**src/rtl/audio_pkg.sv**
```systemverilog
// rtl/audio_pkg.sv - shared types and constants for the audio DC-block path
package audio_pkg;

  localparam int AUDIO_BIT_WIDTH = 16;
  localparam logic [3:0] GAIN_UNITY = 4'd4;

  typedef enum logic [1:0] {
    IDLE = 2'd0,
    SUB  = 2'd1,
    MUL  = 2'd2,
    SAT  = 2'd3
  } dcb_state_t;

  typedef logic signed [AUDIO_BIT_WIDTH-1:0] pcm_t;

endpackage

```
**src/rtl/audio_saturate.sv**
```systemverilog
// rtl/audio_saturate.sv - combinational signed clamp from IN_W to OUT_W bits with clip flag
module audio_saturate #(
  parameter int IN_W  = 19,
  parameter int OUT_W = 16
) (
  input  logic signed [IN_W-1:0]  in_i,
  output logic signed [OUT_W-1:0] out_o,
  output logic                    clip_o
);

  localparam logic signed [IN_W-1:0] MAX_V = IN_W'((64'sd1 <<< (OUT_W - 1)) - 64'sd1);
  localparam logic signed [IN_W-1:0] MIN_V = -MAX_V - IN_W'(1);

  always_comb begin
    out_o  = in_i[OUT_W-1:0];
    clip_o = 1'b0;
    if (in_i > MAX_V) begin
      out_o  = MAX_V[OUT_W-1:0];
      clip_o = 1'b1;
    end else if (in_i < MIN_V) begin
      out_o  = MIN_V[OUT_W-1:0];
      clip_o = 1'b1;
    end
  end

endmodule

```
**src/rtl/audio_dc_block.sv**
```systemverilog
// rtl/audio_dc_block.sv - ADC offset-binary to PCM with DC removal, Q2.2 gain, saturation and mute
// Optional: AUDIO_MUTE_RAMP_EN replaces the hard mute with a one-LSB-per-sample gain ramp.
module audio_dc_block #(
  parameter int IN_WIDTH        = 12,
  parameter int AUDIO_BIT_WIDTH = 16,
  parameter int K_SHIFT         = 8
) (
  input  logic                              clk,
  input  logic                              reset,
  input  logic                              in_valid,
  input  logic [IN_WIDTH-1:0]               in_sample,
  input  logic [3:0]                        gain,
  input  logic                              mute,
  output logic                              out_valid,
  output logic signed [AUDIO_BIT_WIDTH-1:0] out_sample,
  output logic                              clip,
  output logic                              overrun
);

  import audio_pkg::*;

  localparam int ACC_W = AUDIO_BIT_WIDTH + K_SHIFT + 1;
  localparam int Y_W   = AUDIO_BIT_WIDTH + 1;
  localparam int P_W   = Y_W + 4;
  localparam int Q_W   = P_W - 2;

  dcb_state_t                         state_q, state_d;
  logic signed [AUDIO_BIT_WIDTH-1:0]  x_q;
  logic [3:0]                         gain_q;
  logic signed [ACC_W-1:0]            acc_q;
  logic signed [Y_W-1:0]              y_q;
  logic signed [Q_W-1:0]              q_q;
  logic signed [AUDIO_BIT_WIDTH-1:0]  out_sample_q;
  logic                               out_valid_q, clip_q, overrun_q;

  logic signed [AUDIO_BIT_WIDTH-1:0]  x_in;
  logic signed [ACC_W-1:0]            dc, x_ext, y_full;
  logic signed [P_W-1:0]              y_ext, g_ext;
  logic signed [AUDIO_BIT_WIDTH-1:0]  sat_out;
  logic                               sat_clip;
  logic [3:0]                         gain_d;

  // Flipping the MSB turns offset binary into two's complement; left-justify into PCM width.
  assign x_in   = {~in_sample[IN_WIDTH-1], in_sample[IN_WIDTH-2:0],
                   {(AUDIO_BIT_WIDTH-IN_WIDTH){1'b0}}};
  assign dc     = acc_q >>> K_SHIFT;
  assign x_ext  = {{(ACC_W-AUDIO_BIT_WIDTH){x_q[AUDIO_BIT_WIDTH-1]}}, x_q};
  assign y_full = x_ext - dc;
  assign y_ext  = {{(P_W-Y_W){y_q[Y_W-1]}}, y_q};
  assign g_ext  = {{(P_W-4){1'b0}}, gain_q};

`ifdef AUDIO_MUTE_RAMP_EN
  logic [3:0] eff_gain_q;
  logic [3:0] ramp_tgt;

  always_comb begin
    ramp_tgt = mute ? 4'd0 : gain;
    gain_d   = eff_gain_q;
    if (eff_gain_q < ramp_tgt)      gain_d = eff_gain_q + 4'd1;
    else if (eff_gain_q > ramp_tgt) gain_d = eff_gain_q - 4'd1;
  end

  always_ff @(posedge clk or posedge reset) begin
    if (reset)                          eff_gain_q <= 4'd0;
    else if (state_q == IDLE && in_valid) eff_gain_q <= gain_d;
  end

  logic mute_q;
  assign mute_q = 1'b0;
`else
  logic mute_q;
  assign gain_d = gain;
`endif

  audio_saturate #(.IN_W(Q_W), .OUT_W(AUDIO_BIT_WIDTH)) u_sat (
    .in_i   (q_q),
    .out_o  (sat_out),
    .clip_o (sat_clip)
  );

  always_comb begin
    state_d = state_q;
    case (state_q)
      IDLE:    if (in_valid) state_d = SUB;
      SUB:     state_d = MUL;
      MUL:     state_d = SAT;
      default: state_d = IDLE;
    endcase
  end

  always_ff @(posedge clk or posedge reset) begin
    if (reset) begin
      state_q      <= IDLE;
      x_q          <= '0;
      gain_q       <= '0;
      acc_q        <= '0;
      y_q          <= '0;
      q_q          <= '0;
      out_sample_q <= '0;
      out_valid_q  <= 1'b0;
      clip_q       <= 1'b0;
      overrun_q    <= 1'b0;
`ifndef AUDIO_MUTE_RAMP_EN
      mute_q       <= 1'b0;
`endif
    end else begin
      state_q     <= state_d;
      out_valid_q <= 1'b0;
      if (in_valid && state_q != IDLE) overrun_q <= 1'b1;
      case (state_q)
        IDLE: if (in_valid) begin
          x_q    <= x_in;
          gain_q <= gain_d;
`ifndef AUDIO_MUTE_RAMP_EN
          mute_q <= mute;
`endif
        end
        SUB: begin
          y_q   <= y_full[Y_W-1:0];
          acc_q <= acc_q + y_full;
        end
        MUL: q_q <= Q_W'((y_ext * g_ext) >>> 2);
        default: begin
          out_sample_q <= mute_q ? '0 : sat_out;
          clip_q       <= mute_q ? 1'b0 : sat_clip;
          out_valid_q  <= 1'b1;
        end
      endcase
    end
  end

  assign out_valid  = out_valid_q;
  assign out_sample = out_sample_q;
  assign clip       = clip_q;
  assign overrun    = overrun_q;

endmodule

```
**config.mk**
```make
export PLATFORM = asap7
export DESIGN_NAME = audio_dc_block
export DESIGN_NICKNAME = d
export VERILOG_FILES = /design/src/rtl/audio_pkg.sv /design/src/rtl/audio_saturate.sv /design/src/rtl/audio_dc_block.sv
export SDC_FILE = /design/constraint.sdc
export NUM_CORES = 1
export LEC_CHECK = 0
export BUFFER_PORTS_ARGS = -buffer_cell BUFx2_ASAP7_75t_R
export CORE_MARGIN = 1.2
export CORE_UTILIZATION = 30
export CORNER = BC
export CTS_CLUSTER_SIZE = 40
export DETAILED_ROUTE_END_ITERATION = 16
export PLACE_DENSITY_LB_ADDON = 0.2
export SKIP_LAST_GASP = 1
export SLEW_MARGIN = 10
export SYNTH_ARGS = -nofsm -noshare
export SYNTH_HDL_FRONTEND = slang
export SYNTH_SLANG_ARGS = --single-unit
```
**constraint.sdc**
```tcl
# times in ps, capacitances in fF
create_clock -name clk -period 1140 [get_ports clk]
set_input_delay 0 -clock clk [delete_from_list [all_inputs] [get_ports clk]]
set_output_delay 0 -clock clk [all_outputs]
set_load 3 [all_outputs]
```
==> metrics.cfg, run 1 <==
[status]
status=completed

[global_routing]
track_usage_pct=5.79
grt_max_degree=56
grt_pass1_vias=7754
grt_first_pass_wirelength_mm=3.97
grt-ovfl-total=0

[cts]
cts_root_buf=BUFx4
post_cts.repair.setup_buffers=0
clk_latency_ps=53
path_clk_slew_ps=23
cts.sinks=99
ctsLongestPathBuffers=2
cts-resized-gates=0
ctsHoldBuffers=76
tritoncts=built
cts_buffers=9
cts_max_level=3

[cells_and_area]
final_common_cell=BUFx2
syn2layout_area_growth_pct=10.8
fillCellCount=2093
mostFrequentLayoutCells=BUFx2 (115), INVx1 (99), DFFASRHQNx1 (99), TIEHIx1 (99), NOR2x1 (84)
fin_area_um2=143
final_nets=1188
multi_input_comb_area_um2=82.3
seqCellArea_um2=37.5
n_antenna_cell=0
drive_above_1_share_pct=39.3

[sta]
hold_violations=0
fmax_mhz=1460
fin_crit_sh_pct=59.9
skew_ps=4.29
slew_violations=0
tightestPinTransition_ps=217
finalCriticalPeriod_ps=683
timing.hold.ws_ps=4.99
relSlewSlack_pct=32.2
setup_viol=0
setup_tns_ps=0
rsz0062_at_grt=no

[yosys]
avgSynthCellArea_um2=0.133
synthesis.yosys.warnings=1
ys.flop_type=DFFASRHQNx1
synth_seq_cells=99
synthCells=970
async_flop_share_pct=100
synth_area_um2=129
synth_cell_type_count=46
ys_seq_area_share_pct=29.0

[floorplanning]
die_x_um=23.2
die_h_um=23.2
io_pins=39
std_cell_rows=76
die_area_um2=536
coreArea_um2=424
start_util_pct=30.4

[placement]
gp_congestion=0.539
hpwl_mm=1.88
portBuffers=38
dpl_cell_area_um2=136

[hold_path]
hp-class=input pin to flop
holdPathStages=6

[worst_setup_path]
r2r_setup_slack_ps=457
path_buf_inv=1
cp_max_fo=28
cp.depth=17
path_class=flop to flop
required_ps=1179
crit_path_frequent_cell=MAJx2
cp_slowest_cell=FAx1
reg2reg_depth=17
worst_path_dominant_cell_family=adder cells
critPathArrivalTime_ps=722
cp_slowest_stage_delay_ps=146
critical_path.cell_chain=OR3x1, NOR2x1, FAx1, INVx1, FAx1, XNOR2x2, OR3x1, AO211x2, AO32x1, AO222x2, OA211x2, MAJx2, MAJx2, MAJx2, MAJx2, XNOR2x2, OA21x2
worstSetupEndpointType=flop
startpoint_type=flop

[route]
via_per_inst=6.51
drc=0
wl_per_cell_um=1.92
drt-initial-drc-count=197
first_pass_iters=3
drt_wl_total_mm=2.47
detail-route-antenna-nets=0
vias=8370

[job]
maxCapViolations=0

==> layer usage <==
layer / track usage (%) / wire (um) / vias up
M7: 0 / 0 / -
M6: 0 / 0 / 0
M5: 1.49 / 50 / 0
M4: 1.26 / 94 / 33
M3: 11.6 / 1230 / 193
M2: 13.8 / 1100 / 4860
M1: - / - / 3284
==> Yosys cell counts, types with 24 or more instances <==
master       instances  area (um^2)
INVx1              100         4.37
DFFASRHQNx1         99         37.5
NOR2x1              84         7.35
XNOR2x2             76         12.2
NAND2x1             67         5.86
OA21x2              65         6.63
BUFx2               59         4.30
AO21x1              50         4.37
AND2x2              39         3.41
FAx1                38         7.76
MAJx2               37         4.86
OR3x1               37         3.24
OR2x2               35         3.06
OAI21x1             26         3.03
XOR2x2              24         3.85
==> tightest hold or removal path: cells and delay by family <==
| kind | cells | cell delay (ps) |
|---|---|---|
| buffers and inverters | 4 | 46 |
| AND/OR/NAND/NOR | 1 | 21 |
| AO/OA/AOI/OAI | 1 | 5 |
==> per-stage QoR <==
stage	worst slack [ps]	util [%]	std cells
after floorplan	596	-	1068
after global placement	463	32.0	1195
after detailed placement	457	32.0	1195
after CTS	454	33.7	1286
after global routing	431	33.7	1286
final	457	33.7	1286
==> logic make-up (layout without fill, tap and decap cells) <==
kind of cell	Yosys count	after routing	share of synthesized area, %
adders and majority gates	75	75	9.76
DFF	99	99	29.0
AOI/OAI and AO/OA	208	208	18.3
other	1	99	0.0338
xor gates and xnor gates	112	112	14.0
and+or+nand+nor	309	309	21.6
buffers and inverters	166	232	7.25
==> state kept, by name, summed over array words and instances (netlist names), 2 cells and up <==
name / count
acc_q: 25
gain_q: 4
out_sample: 16
q_q: 19
state_q: 2
x_q: 12
y_q: 17
==> final timing paths <==
check                          startpoint        endpoint
min in group asynchronous           reset       gain_q[0]
setup reg to reg                gain_q[3]         q_q[16]
max in group asynchronous           reset       acc_q[20]
hold reg to reg            out_sample[10]  out_sample[10]
setup / recovery                gain_q[3]         q_q[16]
hold / removal              in_sample[11]         x_q[15]
==> area by class of cell <==
cell class,instances,area share [%]
multi-input combinational,704,57.5
tap,152,3.10
clock inverter,3,0.183
sequential,99,26.2
timing repair buffer,116,5.93
tie,99,3.02
clock buffer,12,0.978
inverter,101,3.11
Power of run 1 is not shown: default switching activity piles up to over one toggle a cycle in this logic, so the estimate is an artifact.
==> run 2, diff against run 1 <==
--- a/config.mk
+++ b/config.mk
@@ -5,6 +5,7 @@
 export SDC_FILE = /design/constraint.sdc
 export NUM_CORES = 1
 export LEC_CHECK = 0
+export ABC_AREA = 1
 export BUFFER_PORTS_ARGS = -buffer_cell BUFx2_ASAP7_75t_R
 export CORE_MARGIN = 1.2
 export CORE_UTILIZATION = 30
==> constraint.sdc (replaced) <==
# times in ps, capacitances in fF
create_clock -name clk -period 620 [get_ports clk]
set_input_delay 0 -clock clk [delete_from_list [all_inputs] [get_ports clk]]
set_output_delay 0 -clock clk [all_outputs]
set_load 3 [all_outputs]
==> metrics.cfg, run 2 <==
[cts]
cts_buffers=9  ; unchanged
tritoncts=built
ctsHoldBuffers=54  ; -29%
ctsLongestPathBuffers=2  ; unchanged
cts-resized-gates=0  ; unchanged
cts_max_level=3  ; unchanged
cts.sinks=99  ; unchanged
post_cts.repair.setup_buffers=0  ; unchanged
cts_root_buf=BUFx8
path_clk_slew_ps=17  ; -6 ps
clk_latency_ps=46  ; -7 ps

[worst_setup_path]
startpoint_type=flop
r2r_setup_slack_ps=152  ; -305 ps
path_class=flop to flop
worstSetupEndpointType=flop
r2r-start=gain_q[2]
worstReg2RegEnd=q_q[17]
reg2reg_depth=16  ; -1
cp_max_fo=18  ; -36%
critPathArrivalTime_ps=501  ; -221 ps
required_ps=653  ; -527 ps

[global_routing]
grt_max_degree=61  ; +8.9%
grt_first_pass_wirelength_mm=4.69  ; +18%
grt-ovfl-total=0  ; unchanged
grt_pass1_vias=9112  ; +18%
track_usage_pct=6.25  ; +0.45 points

[yosys]
synth_most_common_cell=NOR2x1
async_flop_share_pct=100  ; unchanged
synth_top_area_share_pct=26.1  ; -2.9 points
ys.flop_type=DFFASRHQNx1
synth_area_leader_cell=DFFASRHQNx1
synth_cell_type_count=39  ; -15%
synth_area_um2=144  ; +11%
ys_seq_area_share_pct=26.1  ; -2.9 points
synthesis.yosys.warnings=1  ; unchanged
avgSynthCellArea_um2=0.123  ; -7.9%
synth_commonest_cells=NOR2x1 (192), INVx1 (161), AO21x1 (103), NAND2x1 (102), DFFASRHQNx1 (99)
synthCells=1170  ; +21%
synth.area.top_cells=DFFASRHQNx1 (26%), NOR2x1 (12%), XOR2x2 (7.6%)
synth_seq_cells=99  ; unchanged

[placement]
hpwl_mm=2.39  ; +27%
gp_congestion=0.550  ; +2.0%
dp_cells=1418  ; +19%
portBuffers=38  ; unchanged

[route]
drt_wl_total_mm=2.97  ; +20%
routed-wl-m4_um=116  ; +23%
wl_m3_mm=1.57  ; +28%
routedLengthm2_mm=1.24  ; +13%
detail-route-antenna-nets=0  ; unchanged
via_per_inst=6.41  ; -1.6%
vias=9534  ; +14%
drc=0  ; unchanged
drt-initial-drc-count=161  ; -18%
first_pass_iters=3  ; unchanged
wl_per_cell_um=2.00  ; +3.8%

[sta]
tightestPinTransition_ps=214  ; -2.55 ps
timing.hold.ws_ps=-0.222  ; -5.21 ps
relSlewSlack_pct=33.0  ; +0.80 points
hold_violations=1  ; +1
finalCriticalPeriod_ps=468  ; -215 ps
fmax_mhz=2140  ; +46%
rsz0062_at_grt=no
fin_crit_sh_pct=75.5  ; +16 points
setup_tns_ps=0  ; unchanged
skew_ps=3.93  ; -0.362 ps
slew_violations=0  ; unchanged
setup_viol=0  ; unchanged

[cells_and_area]
fillCellCount=2355  ; +13%
top_regs=acc_q x25, q_q x19, y_q x17
final_nets=1381  ; +16%
n_antenna_cell=0  ; unchanged
post_layout_nonfiller_instances=1488  ; +16%
final_common_cell=NOR2x1
mostFrequentLayoutCells=NOR2x1 (192), INVx1 (160), AO21x1 (103)
largest_reg_flops=25  ; unchanged
largest_register=acc_q
syn2layout_area_growth_pct=10.3
drive_above_1_share_pct=23.4  ; -16 points

[floorplanning]
coreArea_um2=471  ; +11%
die_h_um=24.3  ; +4.9%
io_pins=39  ; unchanged
die_x_um=24.3  ; +4.9%
die_area_um2=589  ; +9.9%
std_cell_rows=80  ; +5.3%
start_util_pct=30.5  ; about the same

[status]
status=finished, violations left
failed_checks=hold timing

[job]
maxCapViolations=0  ; unchanged

[hold_path]
hp-class=input pin to asynchronous set/reset pin

[run 2: cell count changes in the layout (fill, tap and decap cells not counted), sizes merged, moves of 19 or more]
cell and change:
NOR2 +115, INV +69, XNOR2 -69, OAI21 +55, AO21 +52, XOR2 +49, OA21 -48, NAND2 +43
AOI21 +37, OR3 -36, MAJ -33, OR2 -32, BUF -19
[run 2: cell families after synthesis]
group,Yosys count,share of synthesized area (%)
simple gates,421,27.6
compound gates,289,21.5
buf+inv,226,8.61
flops,99,26.1
xor+xnor,92,10.3
fa+ha+maj,42,5.77
other cells,1,0.0305
[run 2: final cells by class]
type	instances	area, um^2	area share, %
Tap cell	160	4.67	2.94
Timing Repair Buffer	100	7.41	4.67
Clock buffer	9	1.57	0.994
Clock inverter	7	1.65	1.04
Inverter	170	7.64	4.82
Tie cell	99	4.33	2.73
Multi-Input combinational cell	844	93.6	59.1
Sequential cell	99	37.5	23.7
[run 2: worst max-delay path by stage]
stage / cells past startpoint / slack (ps) / startpoint / to
floorplan: 17 / 158 / gain_q[3] / q_q[17]
global placement: 16 / 156 / gain_q[2] / q_q[17]
detailed placement: 16 / 153 / gain_q[2] / q_q[17]
CTS: 16 / 151 / gain_q[2] / q_q[17]
global route: 16 / 130 / gain_q[2] / q_q[17]
finish: 16 / 152 / gain_q[2] / q_q[17]
[run 2: critical path, cell delays in order (launching register included)]
cell and delay (ps):
DFFASRHQNx1 40, BUFx3 32, NOR2x1 17, XOR2x2 29, FAx1 28, INVx1 15
FAx1 82, FAx1 49, AO21x1 20, AND2x2 16, AO21x1 16, AO21x1 21
AOI21x1 12, OA21x2 20, OA21x2 17, XOR2x2 23, AO21x1 12
[run 2: routing by layer]
metal / share of wire (%) / track usage, % / vias up
M6: 0 / 0 / 0
M7: 0 / 0 / -
M1: - / - / 3807
M3: 53 / 13.6 / 199
M4: 3.9 / 1.41 / 37
M2: 42 / 14.1 / 5491
M5: 1.4 / 1.06 / 0
[run 2: metrics by stage]
| stage | hold WS, ps | area [um^2] | utilization, % | setup WS, ps |
|---|---|---|---|---|
| final | -0.222 | 158 | 33.6 | 152 |
| after floorplan | 4.88 | 148 | - | 158 |
| after global routing | 0.878 | 158 | 33.6 | 130 |
| after detailed placement | 16.7 | 151 | 32.1 | 153 |
| after CTS | 1.01 | 158 | 33.6 | 151 |
| after global placement | 16.4 | 151 | 32.1 | 156 |
Power of run 2 is left out for the same reason.
==> run 3, diff against run 2 <==
==> constraint.sdc (replaced) <==
# times in ps, capacitances in fF
create_clock -name clk -period 430 [get_ports clk]
set_input_delay 0 -clock clk [delete_from_list [all_inputs] [get_ports clk]]
set_output_delay 0 -clock clk [all_outputs]
set_load 3 [all_outputs]
==> metrics.cfg, run 3 (synthesis gave the netlist of run 2 again) <==
[status]
status=completed

[placement]
post-place-ws_ps=-3.93  ; -157 ps
portBuffers=38  ; unchanged
gp_congestion=0.556  ; +1.0%
hpwl_mm=2.44  ; +2.1%

[worst_setup_path]
reg2reg_depth=16  ; unchanged
worstSetupEndpointType=flop
r2r-start=gain_q[3]
critPathArrivalTime_ps=445  ; -56 ps
cp_max_fo=6  ; -12
r2r_setup_slack_ps=17  ; -135 ps
path_class=flop to flop
critical_path.cell_chain=NOR2x1, XOR2x2, FAx1, INVx1, FAx1, OR2x2, AND2x2, AO21x1, AND2x2, AO21x1, AO21x2, AOI21x1, OA21x2, OA21x2, XOR2x2, AO21x1
path_buf_inv=1  ; -1
cp_slowest_stage_delay_ps=59  ; -23 ps
crit_path_frequent_cell=AO21x1
worstReg2RegEnd=q_q[17]
startpoint_type=flop
cp_slowest_cell=DFFASRHQNx1
required_ps=462  ; -191 ps
worst_path_dominant_cell_family=compound AO/OA/AOI/OAI gates
cp.depth=16  ; unchanged

[floorplanning]
die_area_um2=589  ; unchanged
std_cell_rows=80  ; unchanged
io_pins=39  ; unchanged
start_util_pct=30.5  ; unchanged
die_h_um=24.3  ; unchanged
die_x_um=24.3  ; unchanged
coreArea_um2=471  ; unchanged

[global_routing]
grt_first_pass_wirelength_mm=4.77  ; +1.8%
grt_max_degree=100  ; +64%
track_usage_pct=6.38  ; +0.13 points
grt-ovfl-total=0  ; unchanged
gr-max-usage-layer=M2
use_m4_pct=1.38  ; -0.033 points
grt_pass1_vias=9158  ; +0.50%
use_m2_pct=14.3  ; +0.20 points
m3_usage_pct=14.0  ; +0.37 points

[route]
first_pass_iters=4  ; +1
drt_wl_total_mm=3.00  ; +1.1%
wl_per_cell_um=1.96  ; -2.0%
drt-initial-drc-count=171  ; +6.2%
detail-route-antenna-nets=0  ; unchanged
via_per_inst=6.26  ; -2.3%
vias=9613  ; +0.83%
drc=0  ; unchanged

[cts]
tritoncts=built
cts_root_buf=BUFx8
clk_latency_ps=46  ; about the same
cts_buffers=9  ; unchanged
cts_max_level=3  ; unchanged
cts.sinks=99  ; unchanged
path_clk_slew_ps=16  ; about the same
ctsLongestPathBuffers=2  ; unchanged

[cells_and_area]
top_regs=acc_q x25, q_q x19, y_q x17
fillCellCount=2380  ; +1.1%
syn2layout_area_growth_pct=13.3
largest_register=acc_q
n_antenna_cell=0  ; unchanged
largest_reg_flops=25  ; unchanged
final_common_cell=NOR2x1
drive_above_1_share_pct=26.2  ; +2.7 points
final_nets=1429  ; +3.5%
mostFrequentLayoutCells=NOR2x1 (192), INVx1 (160), NAND2x1 (102), AO21x1 (102)

[sta]
setup_tns_ps=0  ; unchanged
skew_ps=3.44  ; -0.492 ps
fin_crit_sh_pct=96.0  ; +20 points
slew_violations=0  ; unchanged
tightestPinTransition_ps=176  ; -38.5 ps
hold_violations=0  ; -1
relSlewSlack_pct=45.0  ; +12 points
rsz0062_at_grt=no
finalCriticalPeriod_ps=413  ; -55.4 ps
setup_viol=0  ; unchanged
fmax_mhz=2420  ; +13%
timing.final.ws_setup_ps=17.2  ; -135 ps

[job]
maxCapViolations=0  ; unchanged

[hold_path]
hp-class=input pin to asynchronous set/reset pin

-- run 3: through the flow --
stage | utilization [%] | cell area, um^2 | hold slack [ps] | std cells
2_1_floorplan | - | 148 | 4.88 | 1268
3_3_place_gp | 32.8 | 155 | 16.6 | 1455
3_5_place_dp | 32.8 | 155 | 16.7 | 1455
4_1_cts | 34.4 | 162 | 3.12 | 1530
5_1_grt | 34.5 | 163 | 0.331 | 1536
6_report | 34.5 | 163 | 6.03 | 1536
-- run 3: routing by layer --
| layer | share of wire, % | wire length (um) |
|---|---|---|
| M3 | 54 | 1610 |
| M6 | 0 | 0 |
| M4 | 3.8 | 114 |
| M2 | 41 | 1240 |
| M5 | 1.4 | 42 |
| M7 | 0 | 0 |
-- run 3: final cells by class --
| type | instances | area [um^2] | share of cell area [%] |
|---|---|---|---|
| Tie cell | 99 | 4.33 | 2.66 |
| Tap cell | 160 | 4.67 | 2.87 |
| Sequential cell | 99 | 37.5 | 23.1 |
| Clock inverter | 7 | 1.57 | 0.968 |
| Clock buffer | 9 | 1.57 | 0.968 |
| Multi-Input combinational cell | 844 | 93.7 | 57.6 |
| Timing Repair Buffer | 148 | 11.7 | 7.18 |
| Inverter | 170 | 7.64 | 4.70 |
-- run 3: worst min-delay path, cell delays in order --
cell and delay [ps]:
BUFx2 10, BUFx2 12, BUFx2 13, INVx2 5, BUFx6f 34
-- run 3: how the worst max path moves through the flow --
stage / start / endpoint
detailed placement: gain_q[2] / q_q[17]
global placement: gain_q[2] / q_q[17]
CTS: gain_q[3] / q_q[12]
global route: gain_q[2] / q_q[17]
finish: gain_q[3] / q_q[17]
floorplan: gain_q[3] / q_q[17]
-- run 3: timing repair --
item | CTS | global route
hold buffers | 57 | 0
setup buffers | 2 | 6
hold endpoints to repair | 113 | 0
pin swaps | 1 | 7
gates resized for setup | 0 | 0
endpoints found under the setup margin | 2 | 3
Power of run 3 is left out for the same reason.
